`config.mk`:
```
export PLATFORM = ihp-sg13g2
export DESIGN_NAME = uart_cmd_ctrl
export DESIGN_NICKNAME = d
export VERILOG_FILES = /design/src/rtl/uart_cmd_ctrl.sv
export SDC_FILE = /design/constraint.sdc
export NUM_CORES = 1
export LEC_CHECK = 0
export ABC_AREA = 0
export BUFFER_PORTS_ARGS = -buffer_cell sg13g2_buf_1
export CORE_MARGIN = 20
export CORE_UTILIZATION = 45
export CTS_CLUSTER_DIAMETER = 30
export DETAILED_ROUTE_END_ITERATION = 16
export GPL_TIMING_DRIVEN = 0
export PLACE_DENSITY = 0.77
export SLEW_MARGIN = 15
export SYNTH_ARGS = -nofsm -noshare
export SYNTH_HDL_FRONTEND = slang
export SYNTH_SLANG_ARGS = --single-unit
```
`constraint.sdc`:
```
create_clock -name i_Clk -period 1.55 [get_ports i_Clk]
set_input_delay 0.155 -clock i_Clk [delete_from_list [all_inputs] [get_ports i_Clk]]
set_output_delay 0.155 -clock i_Clk [all_outputs]
set_load 0.005 [all_outputs]
```
`src/rtl/uart_cmd_ctrl.sv`:
```
// ---------------------------------------------------------------------------
// uart_cmd_ctrl
//
// Command controller sitting between UART_RX and the PID/PWM datapath.
// Parses fixed 8-byte host frames  AA CMD P4 P3 P2 P1 P0 BB,  loads the
// KP/KI/KD gains or the PID reset flag, and answers every complete frame
// with a single ACK (ACK_BASE|CMD) or NAK byte through the UART_TX handshake.
//
// Ports:
//   i_Clk          system clock
//   i_Rst_n        synchronous reset, active low
//   i_RX_DV        one-cycle strobe, i_RX_Byte valid
//   i_RX_Byte      received byte
//   i_TX_Active    UART_TX busy
//   i_TX_Done      one-cycle strobe, TX byte finished
//   o_TX_DV        one-cycle TX start strobe
//   o_TX_Byte      reply byte, stable from o_TX_DV until i_TX_Done
//   o_KP/o_KI/o_KD gain registers (payload = {P4[3:0],P3,P2,P1,P0})
//   o_PID_Reset    PID reset request level (set after reset)
//   o_Cfg_Update   one-cycle pulse after a register load
//   o_Err_Count    saturating framing/timeout error counter
// ---------------------------------------------------------------------------
module uart_cmd_ctrl #(
    parameter int         TIMEOUT_CLKS = 17360,
    parameter int         GAIN_W       = 36,
    parameter logic [7:0] ACK_BASE     = 8'h80,
    parameter logic [7:0] NAK_BYTE     = 8'h15
) (
    input  logic              i_Clk,
    input  logic              i_Rst_n,
    input  logic              i_RX_DV,
    input  logic [7:0]        i_RX_Byte,
    input  logic              i_TX_Active,
    input  logic              i_TX_Done,
    output logic              o_TX_DV,
    output logic [7:0]        o_TX_Byte,
    output logic [GAIN_W-1:0] o_KP,
    output logic [GAIN_W-1:0] o_KI,
    output logic [GAIN_W-1:0] o_KD,
    output logic              o_PID_Reset,
    output logic              o_Cfg_Update,
    output logic [7:0]        o_Err_Count
);

    localparam logic [7:0] SOF_BYTE = 8'hAA;
    localparam logic [7:0] EOF_BYTE = 8'hBB;

    // Counter only needs to reach TIMEOUT_CLKS-1.
    localparam int               TMO_W    = (TIMEOUT_CLKS > 2) ? $clog2(TIMEOUT_CLKS) : 1;
    localparam logic [TMO_W-1:0] TMO_LAST = TMO_W'(TIMEOUT_CLKS - 1);

    typedef enum logic [2:0] {
        S_IDLE,
        S_CMD,
        S_PAYLOAD,
        S_TAIL,
        S_APPLY,
        S_ACK_REQ,
        S_ACK_WAIT
    } state_t;

    state_t             state,    state_nx;
    logic [7:0]         cmd_r,    cmd_nx;
    logic [39:0]        pay_sh,   pay_nx;
    logic [2:0]         idx,      idx_nx;
    logic [TMO_W-1:0]   tmo_cnt,  tmo_nx;
    logic [7:0]         reply_r,  reply_nx;
    logic [GAIN_W-1:0]  kp_r,     kp_nx;
    logic [GAIN_W-1:0]  ki_r,     ki_nx;
    logic [GAIN_W-1:0]  kd_r,     kd_nx;
    logic               pid_rst,  pid_rst_nx;
    logic               cfg_upd,  cfg_upd_nx;
    logic               tx_dv,    tx_dv_nx;
    logic [7:0]         tx_byte,  tx_byte_nx;
    logic [7:0]         err_cnt,  err_cnt_nx;

    logic               in_frame;
    logic [7:0]         err_inc;
    logic [GAIN_W-1:0]  payload;

    // Frame collection states are the only ones guarded by the timeout.
    assign in_frame = (state == S_CMD) || (state == S_PAYLOAD) || (state == S_TAIL);
    assign err_inc  = (err_cnt == 8'hFF) ? err_cnt : err_cnt + 8'd1;
    // P4[7:4] falls off the top here.
    assign payload  = pay_sh[GAIN_W-1:0];

    always_comb begin
        state_nx   = state;
        cmd_nx     = cmd_r;
        pay_nx     = pay_sh;
        idx_nx     = idx;
        tmo_nx     = tmo_cnt;
        reply_nx   = reply_r;
        kp_nx      = kp_r;
        ki_nx      = ki_r;
        kd_nx      = kd_r;
        pid_rst_nx = pid_rst;
        cfg_upd_nx = 1'b0;
        tx_dv_nx   = 1'b0;
        tx_byte_nx = tx_byte;
        err_cnt_nx = err_cnt;

        // Inter-byte timeout. A byte arriving on the expiry cycle wins, so
        // expiry is only taken when no DV is present; the DV cases below
        // then own the state transition.
        if (in_frame) begin
            if (i_RX_DV) begin
                tmo_nx = '0;
            end else if (tmo_cnt == TMO_LAST) begin
                state_nx   = S_IDLE;
                tmo_nx     = '0;
                err_cnt_nx = err_inc;
            end else begin
                tmo_nx = tmo_cnt + TMO_W'(1);
            end
        end

        unique case (state)
            S_IDLE: begin
                // Anything but a start byte is line noise.
                if (i_RX_DV && (i_RX_Byte == SOF_BYTE)) begin
                    state_nx = S_CMD;
                    tmo_nx   = '0;
                end
            end

            S_CMD: begin
                if (i_RX_DV) begin
                    cmd_nx   = i_RX_Byte;
                    idx_nx   = 3'd0;
                    state_nx = S_PAYLOAD;
                end
            end

            S_PAYLOAD: begin
                if (i_RX_DV) begin
                    pay_nx = {pay_sh[31:0], i_RX_Byte};
                    idx_nx = idx + 3'd1;
                    if (idx == 3'd4) begin
                        state_nx = S_TAIL;
                    end
                end
            end

            S_TAIL: begin
                if (i_RX_DV) begin
                    if ((i_RX_Byte == EOF_BYTE) && (cmd_r <= 8'd4)) begin
                        state_nx = S_APPLY;
                    end else begin
                        reply_nx   = NAK_BYTE;
                        err_cnt_nx = err_inc;
                        state_nx   = S_ACK_REQ;
                    end
                end
            end

            S_APPLY: begin
                unique case (cmd_r)
                    8'd0:    pid_rst_nx = 1'b1;
                    8'd1:    kp_nx      = payload;
                    8'd2:    kd_nx      = payload;
                    8'd3:    ki_nx      = payload;
                    8'd4:    pid_rst_nx = 1'b0;
                    default: ;
                endcase
                cfg_upd_nx = 1'b1;
                reply_nx   = ACK_BASE | cmd_r;
                state_nx   = S_ACK_REQ;
            end

            S_ACK_REQ: begin
                if (!i_TX_Active) begin
                    tx_dv_nx   = 1'b1;
                    tx_byte_nx = reply_r;
                    state_nx   = S_ACK_WAIT;
                end
            end

            S_ACK_WAIT: begin
                if (i_TX_Done) begin
                    state_nx = S_IDLE;
                end
            end

            default: state_nx = S_IDLE;
        endcase
    end

    always_ff @(posedge i_Clk) begin
        if (!i_Rst_n) begin
            state   <= S_IDLE;
            cmd_r   <= '0;
            pay_sh  <= '0;
            idx     <= '0;
            tmo_cnt <= '0;
            reply_r <= '0;
            kp_r    <= '0;
            ki_r    <= '0;
            kd_r    <= '0;
            pid_rst <= 1'b1;   // PID held until the host releases it
            cfg_upd <= 1'b0;
            tx_dv   <= 1'b0;
            tx_byte <= '0;
            err_cnt <= '0;
        end else begin
            state   <= state_nx;
            cmd_r   <= cmd_nx;
            pay_sh  <= pay_nx;
            idx     <= idx_nx;
            tmo_cnt <= tmo_nx;
            reply_r <= reply_nx;
            kp_r    <= kp_nx;
            ki_r    <= ki_nx;
            kd_r    <= kd_nx;
            pid_rst <= pid_rst_nx;
            cfg_upd <= cfg_upd_nx;
            tx_dv   <= tx_dv_nx;
            tx_byte <= tx_byte_nx;
            err_cnt <= err_cnt_nx;
        end
    end

    assign o_TX_DV      = tx_dv;
    assign o_TX_Byte    = tx_byte;
    assign o_KP         = kp_r;
    assign o_KI         = ki_r;
    assign o_KD         = kd_r;
    assign o_PID_Reset  = pid_rst;
    assign o_Cfg_Update = cfg_upd;
    assign o_Err_Count  = err_cnt;

endmodule

```
* Word level (Yosys, flattened, before mapping)
Cells that the tools add are included.
** Operators by class
- Bitwise operators :: 1
- Mux-type cells :: 33
- Add/subtract/negate cells :: 3
- $lt $le $gt $ge :: 1
- Equal/unequal tests :: 19
- Reductions and logical operators :: 19
** Operator list (number)
- $mux W15 :: 5
- $mux W8 :: 9
- $mux W3 :: 12
- $eq A8 B8 Y1 const B :: 3
- $pmux W3 S7 :: 1
- $eq A8 B2 Y1 const B :: 2
- $pmux W8 S2 :: 1
- $reduce_and A2 Y1 :: 8
- $add A15 B1 Y15 const B :: 1
- $eq A15 B15 Y1 const B :: 1
- $eq A3 B3 Y1 const B :: 4
- $add A8 B1 Y8 const B :: 1
- $eq A8 B1 Y1 const B :: 1
- $eq A8 B3 Y1 const B :: 1
- $le A8 B3 Y1 const B :: 1
- $logic_not A8 Y1 :: 1
- $ne A2 B2 Y1 const B :: 4
- $eq A3 B2 Y1 const B :: 2
- $pmux W3 S2 :: 1
- $reduce_and A3 Y1 :: 2
- $reduce_bool A2 Y1 :: 3
- $add A3 B1 Y3 const B :: 1
- $eq A3 B1 Y1 const B :: 1
- $logic_not A3 Y1 :: 1
- other kinds (5) :: 9
** Storage, ports and cells
- Register bits after elaboration :: 200
- Output and inout port bits :: 127
- Input bits :: 13

* Longest topological paths before layout
Gate-level depths: netlist of run 1.
- Depth in word-level cells :: 8
- Mapped depth :: 9
- Depth with buffers taken out :: 6

* Worst setup path before layout of run 1
Ideal clock, no wire load.
- Path kind :: reg2reg
- Start :: register state[1]
- End :: register ki_r[24] (netlist: o_KI[24])
- Setup time :: 0.117 ns
- Path slack :: 0.253 ns
- Data arrival time :: 1.180 ns
- Stages on the path, launching flop included :: 10
- Required time :: 1.433 ns
- Cells stage by stage :: dfrbpq_1 buf_8 nor2_2 nand4_1 nor2_2 and3_1 buf_8 buf_16 mux2_1 and2_1
** Between the ends
- Word-level cells in the longest chain between the ends :: 2
** Ends and longest elaborated chain
- start, declared :: line 62 : state_t state, state_nx;
- start signal, assigned :: line 206 : state <= state_nx;
- $eq A3 B3 Y1 :: line 118 : unique case (state)
- $reduce_and A2 Y1 (no source line)
- end signal, assigned :: line 213 : ki_r <= ki_nx;
- end, declared :: line 69 : logic [GAIN_W-1:0] ki_r, ki_nx;
Every way passes these cells.
A chain may end at the register's enable or synchronous reset.

* Worst setup path in the final report of run 1
- Start :: register state[0]
- End :: register cmd_r[4]
** Between the ends
- Word-level cells in the longest chain between the ends :: 2
** Ends and longest elaborated chain
- $eq A3 B1 Y1 :: line 118
- $reduce_and A2 Y1 (no source line)
- end signal, assigned :: line 207 : cmd_r <= cmd_nx;
- end, declared :: line 63 : logic [7:0] cmd_r, cmd_nx;
Every way passes these cells.

==> results.yml, run 1 <==
synth:
  syn_avg_cell_area_sq_um: 19.9
  synthSimpleGateAreaFrac_pct: 18.0
  syn-cell-area_sq_mm: 0.0170
  synth_top_flop_cell: "dfrbpq_1"
  yosys-top-cells-count: "200 x dfrbpq_1, 136 x and2_1, 115 x mux2_1, 75 x nand2_1, 66 x a21oi_1"
  ys_warn_count: 1
  synth_most_common_cell: "dfrbpq_1"
  synth_compound_area_share_pct: 6.08
  synth_largest_area_cell: "dfrbpq_1"
  synthDominantCellAreaShare_pct: 57.6
  synth.area.top_cells: "dfrbpq_1 58%, mux2_1 12%, and2_1 7.3%"
  yosysSeqAreaShare_pct: 57.6
  netlist_instances: 856
  synth_mux_area_share_pct: 12.3
  synth_comb_area_leader: "simple AND/OR/NAND/NOR gates"
  synth_xor_area_share_pct: 0.683
  synth_seq_cells: 200
  ys_types: 31
placed_design:
  port_buffers: 137
  preCtsSetupSlack_ns: -0.714
  placed_cell_area_sq_mm: 0.0198
  routabilityCongestion: 0.526
  dp_hpwl_microns: 27500
layout:
  drive_above_1_share_pct: 7.70
  postLayoutCellArea_sq_mm: 0.0219
  nNetsFinal: 1331
  area_delta_synth_final_pct: 29.1
  antennaDiodeCount: 0
routing:
  wirelength_microns: 35900
  routedWlPerCell_microns: 27.2
  avgViaCountPerCell: 5.36
  drt_drc_violations_left: 0
  drt_iter0_markers: 321
  via_count: 7101
  detail_route.first_pass.iterations: 4
  ant_nets: 0
timing:
  max_slew_margin_pct: 86.9
  drv_fanout: 1
  rsz0062_at_grt: "yes"
  setup_viol_count_final: 1
  hold_slack_ns: 0.0221
  fmax_mhz: 644
  hold_violations: 0
  finalMaxSlewViolations: 0
  min_period_ns: 1.55
  min_period_over_period_pct: 100
  skew_ns: 0.0105
  setup_slack_ns: -0.00307
  tightest_slew_ns: 0.329
pwr:
  p_int_uw: 10100
  ir_worst_vdd_mv: 15.9
  share_seq_of_total_power_pct: 59.0
  power_frac_clock_pct: 39.4
  cellLeakagePower_uw: 1.07
  power_density_mw_per_mm2: 539
  power.switching_uw: 1740
  p_comb_share_pct: 1.6
  switching_share_pct: 14.7
setup_path:
  r2r-start: "state[0]$_SDFF_PN0_"
  critPathBufInv: 4
  critPathKind: "flop to flop"
  end_kind: "flop"
  path_cells: "buf_1 > buf_1 > nand2_1 > buf_1 > buf_1 > nor2_1 > nand2_1 > a21oi_1"
  slowest_delay_ns: 0.30
  cp.arrival_ns: 1.79
  r2r_cells: 8
  path_delay_family: "buffers and inverters"
  crit_start: "state[0]$_SDFF_PN0_"
  setup.worst_path.start_class: "flop"
  cp_max_fo: 8
  r2r_end: "cmd_r[4]$_SDFFE_PN0P_"
  crit_end: "cmd_r[4]$_SDFFE_PN0P_"
  required_ns: 1.79
  cp_num_cells: 8
  crit_top_cell: "buf_1"
  regToRegSetupSlack_ns: -0.003
  slowest_stage: "nor2_1"
die:
  pin_count: 140
  tapCellCount: 0
  die-area_sq_mm: 0.0549
  die_w_microns: 234
  die_h_microns: 234
  core_area_sq_mm: 0.0367
  initial_core_util_pct: 46.4
  rows: 50
cts:
  cts_buffers: 49
  cts_max_level: 5
  path_clk_slew_ns: 0.03
  cts-root-buf: "buf_8"
  clock_latency_ns: 0.38
  cts_sinks: 200
  cts_tree: "built"
  clock_path_buffers: 3
grt:
  track_usage_pct: 8.66
  grt_pass1_vias: 7317
  grt_pass1_wl_microns: 53600
  grt_max_degree: 17
  antenna_found_initial: 0
  gr-total-overflow: 0
hold_path:
  min_path_type: "primary input to flop"
outcome:
  outcome: "finished with violations"
  violations: "fanout limit, setup timing"
job:
  drv_cap: 0
cells by family after synthesis:
kind of cell,after synthesis
flops,200
simple gates,345
xor+xnor,8
compound gates,111
buf+inv,76
mux,115
other cells,1
power groups by stage:
stage	registers (uW)	clock network, uW	logic (uW)
2_1_floorplan	7050	0	105
3_3_place_gp	7050	0	153
3_5_place_dp	7050	0	173
4_1_cts	6980	4710	180
5_1_grt	6980	4930	216
6_report	6980	4660	190
worst reg2reg max path, stage delays in order, from the launching register on:
cell	delay (ns)
dfrbpq_1	0.21
buf_1	0.11
buf_1	0.18
nand2_1	0.10
buf_1	0.11
buf_1	0.16
nor2_1	0.30
nand2_1	0.14
a21oi_1	0.10
worst min-delay path by stage:
stage	start	to	slack (ns)	depth (start not counted)
after CTS	i_RX_Byte[6]	cmd_r[6]$_SDFFE_PN0P_	0.002	3
final	i_RX_Byte[0]	pay_sh[0]$_SDFFE_PN0P_	0.02	3
after global routing	i_RX_Byte[0]	cmd_r[0]$_SDFFE_PN0P_	0.007	3
after detailed placement	o_Err_Count[1]$_SDFF_PN0_	o_Err_Count[1]$_SDFF_PN0_	0.31	2
after global placement	o_Err_Count[1]$_SDFF_PN0_	o_Err_Count[1]$_SDFF_PN0_	0.30	2
after floorplan	i_RX_Byte[0]	cmd_r[0]$_SDFFE_PN0P_	0.26	2
layout by cell type (no fill, tap or decap), drive strengths merged, types with 36 or more instances in the layout:
master | Yosys | final
and2 | 136 | 136
nand2 | 75 | 75
mux2 | 115 | 115
o21ai | 36 | 36
a21oi | 66 | 66
tiehi | 1 | 200
buf | 62 | 319
nand3 | 46 | 46
nor2 | 37 | 37
dfrbpq | 200 | 200
state kept, by name (all words and copies together) (netlist names), 3 cells and up:
name and count:
o_KP 36, o_KI 36, o_Err_Count 8, o_KD 36, idx 3, reply_r 8
cmd_r 8, tmo_cnt 15, pay_sh 36, state 3, o_TX_Byte 8
through the flow:
stage	total power, uW	cells	utilization (%)	setup TNS [ns]
after floorplan	7150	1055	-	0
after global placement	7200	1192	53.0	0
after detailed placement	7220	1246	54.1	-59.01
after CTS	11900	1316	59.4	0
after global routing	12100	1324	59.9	-0.534
final	11800	1324	59.9	-0.00307
repair_timing:
| action | 4_1_cts | 5_1_grt |
|---|---|---|
| resized for setup | 41 | 12 |
| endpoints found under the setup margin | 109 | 110 |
| hold buffers | 4 | 0 |
| setup buffers | 10 | 9 |
| hold endpoints to repair | 6 | 0 |
| pin swaps | 5 | 7 |
cell type report:
type | count | area, sq um
repair buffers | 214 | 1960
clock buffers | 49 | 1500
fillers | 1841 | 14700
multi-input cells | 579 | 6330
plain buffers | 60 | 787
inverters | 14 | 76.2
tie cells | 200 | 1450
flip-flops and latches | 200 | 9800
clock inverters | 8 | 43.5
metal layers:
layer	GRT usage, %	up-vias	routed length, microns
Metal1	-	3808	-
Metal2	21.2	3176	18700
Metal3	14.1	117	16300
Metal4	0.0399	0	859
Metal5	0	-	0
Note: power is estimated with default switching activity, not from simulation.
==> run 2, diff against run 1 <==
--- a/config.mk
+++ b/config.mk
@@ -9,7 +9,7 @@
 export BUFFER_PORTS_ARGS = -buffer_cell sg13g2_buf_1
 export CORE_MARGIN = 20
 export CORE_UTILIZATION = 45
-export CTS_CLUSTER_DIAMETER = 30
+export CTS_CLUSTER_DIAMETER = 60
 export DETAILED_ROUTE_END_ITERATION = 16
 export GPL_TIMING_DRIVEN = 0
 export PLACE_DENSITY = 0.77
==> constraint.sdc (replaced) <==
create_clock -name i_Clk -period 1.7 [get_ports i_Clk]
set_input_delay 0.17 -clock i_Clk [delete_from_list [all_inputs] [get_ports i_Clk]]
set_output_delay 0.17 -clock i_Clk [all_outputs]
set_load 0.005 [all_outputs]
==> results.yml, run 2 (synthesis results as in run 1) <==
layout:
  stdcell_count: 1315
  area_delta_synth_final_pct: 27.1
  final_cell_mix: "230 x buf_1, 200 x tiehi, 199 x dfrbpq_1"
  layout_commonest_cell: "buf_1"
  drive_above_1_share_pct: 6.92
  antennaDiodeCount: 0
  nNetsFinal: 1322
routing:
  routedWlPerCell_microns: 27.1
  wirelength_microns: 35600
  ant_nets: 0
  drt_iter0_markers: 305
  detail_route.first_pass.iterations: 4
  drt_drc_violations_left: 0
  via_count: 7043
  avgViaCountPerCell: 5.36
cts:
  cts_sinks: 200
  cts_max_level: 5
  clock_latency_ns: 0.38
  cts_tree: "built"
  cts_buffers: 49
  clock_path_buffers: 3
  path_clk_slew_ns: 0.03
  cts-root-buf: "buf_8"
die:
  initial_core_util_pct: 46.4
  die-area_sq_mm: 0.0549
  pin_count: 140
  core_area_sq_mm: 0.0367
  die_h_microns: 234
  tapCellCount: 0
  rows: 50
  die_w_microns: 234
timing:
  tightest_slew_ns: 0.330
  finalMaxSlewViolations: 0
  min_period_over_period_pct: 99.1
  max_slew_margin_pct: 86.8
  hold_violations: 0
  skew_ns: 0.0155
  drv_fanout: 1
  min_period_ns: 1.68
  setup_viol_count_final: 0
  hold_slack_ns: 0.0223
  fmax_mhz: 594
setup_path:
  cp_max_fo: 8
  end_kind: "flop"
  crit_top_cell: "buf_8"
  slowest_delay_ns: 0.21
  cp.arrival_ns: 1.96
  critPathKind: "flop to flop"
  slowest_stage: "dfrbpq_1"
  setup.worst_path.start_class: "flop"
  r2r_cells: 11
  path_cells: "nor4_2 > nand4_1 > buf_4 > buf_1 > nor4_2 > buf_8 > buf_8 > buf_8 > buf_2 > mux2_1 > and2_1"
  required_ns: 1.97
hold_path:
  whs_path_depth: 3
  min_path_type: "primary input to flop"
job:
  drv_cap: 0
grt:
  gr-total-overflow: 0
  track_usage_pct: 8.60
  antenna_found_initial: 0
  grt_pass1_vias: 7283
  grt_pass1_wl_microns: 53200
  grt_max_degree: 17
pwr:
  cellLeakagePower_uw: 1.07
  power_uw: 10800
  power_density_mw_per_mm2: 499
  ir_worst_vdd_mv: 9.12
placed_design:
  routabilityCongestion: 0.526
  place_inst: 1246
  dp_hpwl_microns: 27500
  port_buffers: 137
outcome:
  violations: "fanout limit"
  outcome: "finished with violations"
==> run 2: repair_timing <==
| item | in CTS | in global routing |
|---|---|---|
| pin swaps | 1 | 1 |
| setup buffers | 2 | 7 |
| endpoints found under the hold margin | 5 | 0 |
| resized for setup | 21 | 5 |
| hold buffers | 3 | 0 |
| endpoints found under the setup margin | 105 | 49 |
==> run 2: where the power goes <==
group	switching, uW	internal (uW)
Clock	1450	2810
Sequential	0.204	6370
Combinational	139	31.1
Total	1590	9210
==> run 2: critical path, delay by kind of cell (launching register included) <==
family | cells | cell delay [ns]
flops | 1 | 0.21
buf+inv | 6 | 0.64
simple gates | 4 | 0.51
mux | 1 | 0.20
==> run 2: worst paths after layout <==
path	start	to	slack [ns]
worst max-delay path	cmd_r[5]$_SDFFE_PN0P_	o_KP[19]$_SDFFE_PN0P_	0.02
worst min-delay path	i_RX_Byte[3]	pay_sh[3]$_SDFFE_PN0P_	0.02
worst max register to register	cmd_r[5]$_SDFFE_PN0P_	o_KP[19]$_SDFFE_PN0P_	0.02
worst min register to register	o_Err_Count[1]$_SDFF_PN0_	o_Err_Count[1]$_SDFF_PN0_	0.32
==> run 2: through the flow <==
step / setup TNS, ns / area (sq um) / util (%) / setup WS [ns]
floorplan: 0 / 18400 / - / 0.403
global placement: 0 / 19400 / 53.0 / 0.197
detailed placement: -39.70 / 19800 / 54.1 / -0.564
CTS: 0 / 21500 / 58.7 / 0.0484
global route: -0.00187 / 21600 / 59.0 / -0.00187
finish: 0 / 21600 / 59.0 / 0.0152
==> run 2: final cells by class <==
cell class,instances,area (sq um)
multi-input cells,579,6310
clock buffers,49,1500
clock inverters,8,43.5
plain buffers,62,818
tie cells,200,1450
repair buffers,203,1610
flip-flops and latches,200,9800
fillers,1877,15000
inverters,14,76.2
==> run 2: routing by layer <==
layer   global-route usage, %  up-vias  routed length [microns]
Metal1                      -     3788                        -
Metal2                   21.1     3152                    18600
Metal3                   14.0      103                    16300
Metal4                 0.0399        0                      704
Metal5                      0        -                        0
==> run 3, diff against run 2 <==
--- a/config.mk
+++ b/config.mk
@@ -9,10 +9,11 @@
 export BUFFER_PORTS_ARGS = -buffer_cell sg13g2_buf_1
 export CORE_MARGIN = 20
 export CORE_UTILIZATION = 45
+export CTS_BUF_LIST = sg13g2_buf_8 sg13g2_buf_16
 export CTS_CLUSTER_DIAMETER = 60
 export DETAILED_ROUTE_END_ITERATION = 16
 export GPL_TIMING_DRIVEN = 0
-export PLACE_DENSITY = 0.77
+export PLACE_DENSITY = 0.79
 export SLEW_MARGIN = 15
 export SYNTH_ARGS = -nofsm -noshare
 export SYNTH_HDL_FRONTEND = slang
==> constraint.sdc (replaced) <==
create_clock -name i_Clk -period 1.4 [get_ports i_Clk]
set_input_delay 0.14 -clock i_Clk [delete_from_list [all_inputs] [get_ports i_Clk]]
set_output_delay 0.14 -clock i_Clk [all_outputs]
set_load 0.005 [all_outputs]
==> results.yml, run 3 (synthesis results as in run 1) <==
routing:
  drt_iter0_markers: 366
  routedWlPerCell_microns: 28.0
  wirelength_microns: 37600
  detail_route.first_pass.iterations: 4
  via_count: 7340
  drt_drc_violations_left: 0
  avgViaCountPerCell: 5.48
  ant_nets: 0
placed_design:
  port_buffers: 137
  placed_cell_area_sq_mm: 0.0198
  routabilityCongestion: 0.524
  dp_hpwl_microns: 28000
  place_inst: 1246
timing:
  tightest_slew_ns: 0.327
  min_period_ns: 1.46
  drv_fanout: 1
  setup_slack_ns: -0.0609
  fmax_mhz: 685
  max_slew_margin_pct: 87.0
  rsz0062_at_grt: "yes"
  finalMaxSlewViolations: 0
  setup_viol_count_final: 78
  min_period_over_period_pct: 104
  fin_tns_setup_ns: -1.76
  skew_ns: 0.0238
  hold_violations: 0
die:
  die_h_microns: 234
  core_area_sq_mm: 0.0367
  tapCellCount: 0
  die-area_sq_mm: 0.0549
  pin_count: 140
  die_w_microns: 234
  rows: 50
  initial_core_util_pct: 46.4
setup_path:
  setup.worst_path.start_class: "flop"
  crit_top_cell: "buf_16"
  regToRegSetupSlack_ns: -0.06
  slowest_delay_ns: 0.20
  required_ns: 1.67
  slowest_stage: "dfrbpq_1"
  end_kind: "flop"
  cp_max_fo: 8
  cp.arrival_ns: 1.73
  critPathKind: "flop to flop"
  path_cells: "nor4_2 > nand4_1 > buf_4 > nor4_2 > buf_8 > buf_16 > buf_16 > buf_16 > mux2_1 > and2_1"
cts:
  cts-root-buf: "buf_8"
  path_clk_slew_ns: 0.03
  cts_max_level: 5
  clock_path_buffers: 3
  cts_tree: "built"
  clock_latency_ns: 0.39
  cts_sinks: 200
  cts_buffers: 49
grt:
  track_usage_pct: 9.07
  gr-total-overflow: 0
  antenna_found_initial: 0
  grt_pass1_wl_microns: 56200
  grt_max_degree: 17
  grt_pass1_vias: 7637
layout:
  final_cell_mix: "224 x buf_1, 200 x tiehi, 197 x dfrbpq_1"
  postLayoutCellArea_sq_mm: 0.0226
  antennaDiodeCount: 0
  layout_commonest_cell: "buf_1"
  drive_above_1_share_pct: 9.48
  nNetsFinal: 1347
  fill_cells: 1792
  area_delta_synth_final_pct: 33.0
  stdcell_count: 1340
pwr:
  power_density_mw_per_mm2: 580
  cellLeakagePower_uw: 1.05
  ir_worst_vdd_mv: 11.4
outcome:
  violations: "fanout limit, setup timing"
  outcome: "finished with violations"
hold_path:
  min_path_type: "primary input to flop"
job:
  drv_cap: 0
-- run 3: cell types whose count changed in the layout (fill, tap and decap cells not counted), sizes merged --
cell         change
buf             +19
dlygate4sd3      +6
-- run 3: final timing paths --
| path | depth (start not counted) | from | endpoint |
|---|---|---|---|
| setup reg to reg | 10 | cmd_r[5]$_SDFFE_PN0P_ | o_KP[31]$_SDFFE_PN0P_ |
| hold / removal | 3 | i_Rst_n | o_KP[17]$_SDFFE_PN0P_ |
| setup / recovery | 10 | cmd_r[5]$_SDFFE_PN0P_ | o_KP[31]$_SDFFE_PN0P_ |
| hold reg to reg | 2 | o_Err_Count[1]$_SDFF_PN0_ | o_Err_Count[1]$_SDFF_PN0_ |
-- run 3: timing repair --
action / in CTS / in global routing
hold endpoints to repair: 15 / 0
setup buffers: 24 / 8
gates resized for setup: 77 / 25
pin swaps: 8 / 13
hold buffers: 9 / 0
setup endpoints to repair: 144 / 151
-- run 3: metrics by stage --
step           utilization [%]  hold slack, ns  total power [uW]  setup slack [ns]
6_report                  61.7          0.0364             13100           -0.0609
3_3_place_gp              53.0           0.301              7970           -0.0989
2_1_floorplan                -           0.246              7920             0.103
5_1_grt                   61.7         0.00712             13400            -0.152
4_1_cts                   61.3          0.0198             13100           -0.0860
3_5_place_dp              54.1           0.307              7990            -0.849
-- run 3: where the power goes --
part / total [uW] / internal, uW / switching (uW)
combinational: 227 / 48.3 / 178
clock: 5160 / 3410 / 1740
sequential: 7730 / 7730 / 0.239
total: 13100 / 11200 / 1920
-- run 3: layout make-up --
cell class                      count  area [sq um]  share of cell area (%)
Tie cell                          200          1450                    6.42
Timing Repair Buffer              229          2500                    11.1
Clock inverter                      8          43.5                   0.193
Inverter                           14          76.2                   0.337
Clock buffer                       49          1500                    6.65
Sequential cell                   200          9800                    43.4
Multi-Input combinational cell    579          6360                    28.1
Buffer                             61           876                    3.88
-- run 3: metal layers --
metal	part of all wire, %	wire length (microns)	track usage, %
Metal5	0.035	13	0
Metal4	3.0	1120	0.359
Metal3	45	16900	14.5
Metal2	52	19600	22.3
-- run 3: worst max-delay path, delay by kind of cell (launching register included) --
kind                   cells  cell delay, ns
buffers and inverters      5            0.46
multiplexers               1            0.17
AND/OR/NAND/NOR            4            0.52
flip-flops                 1            0.20
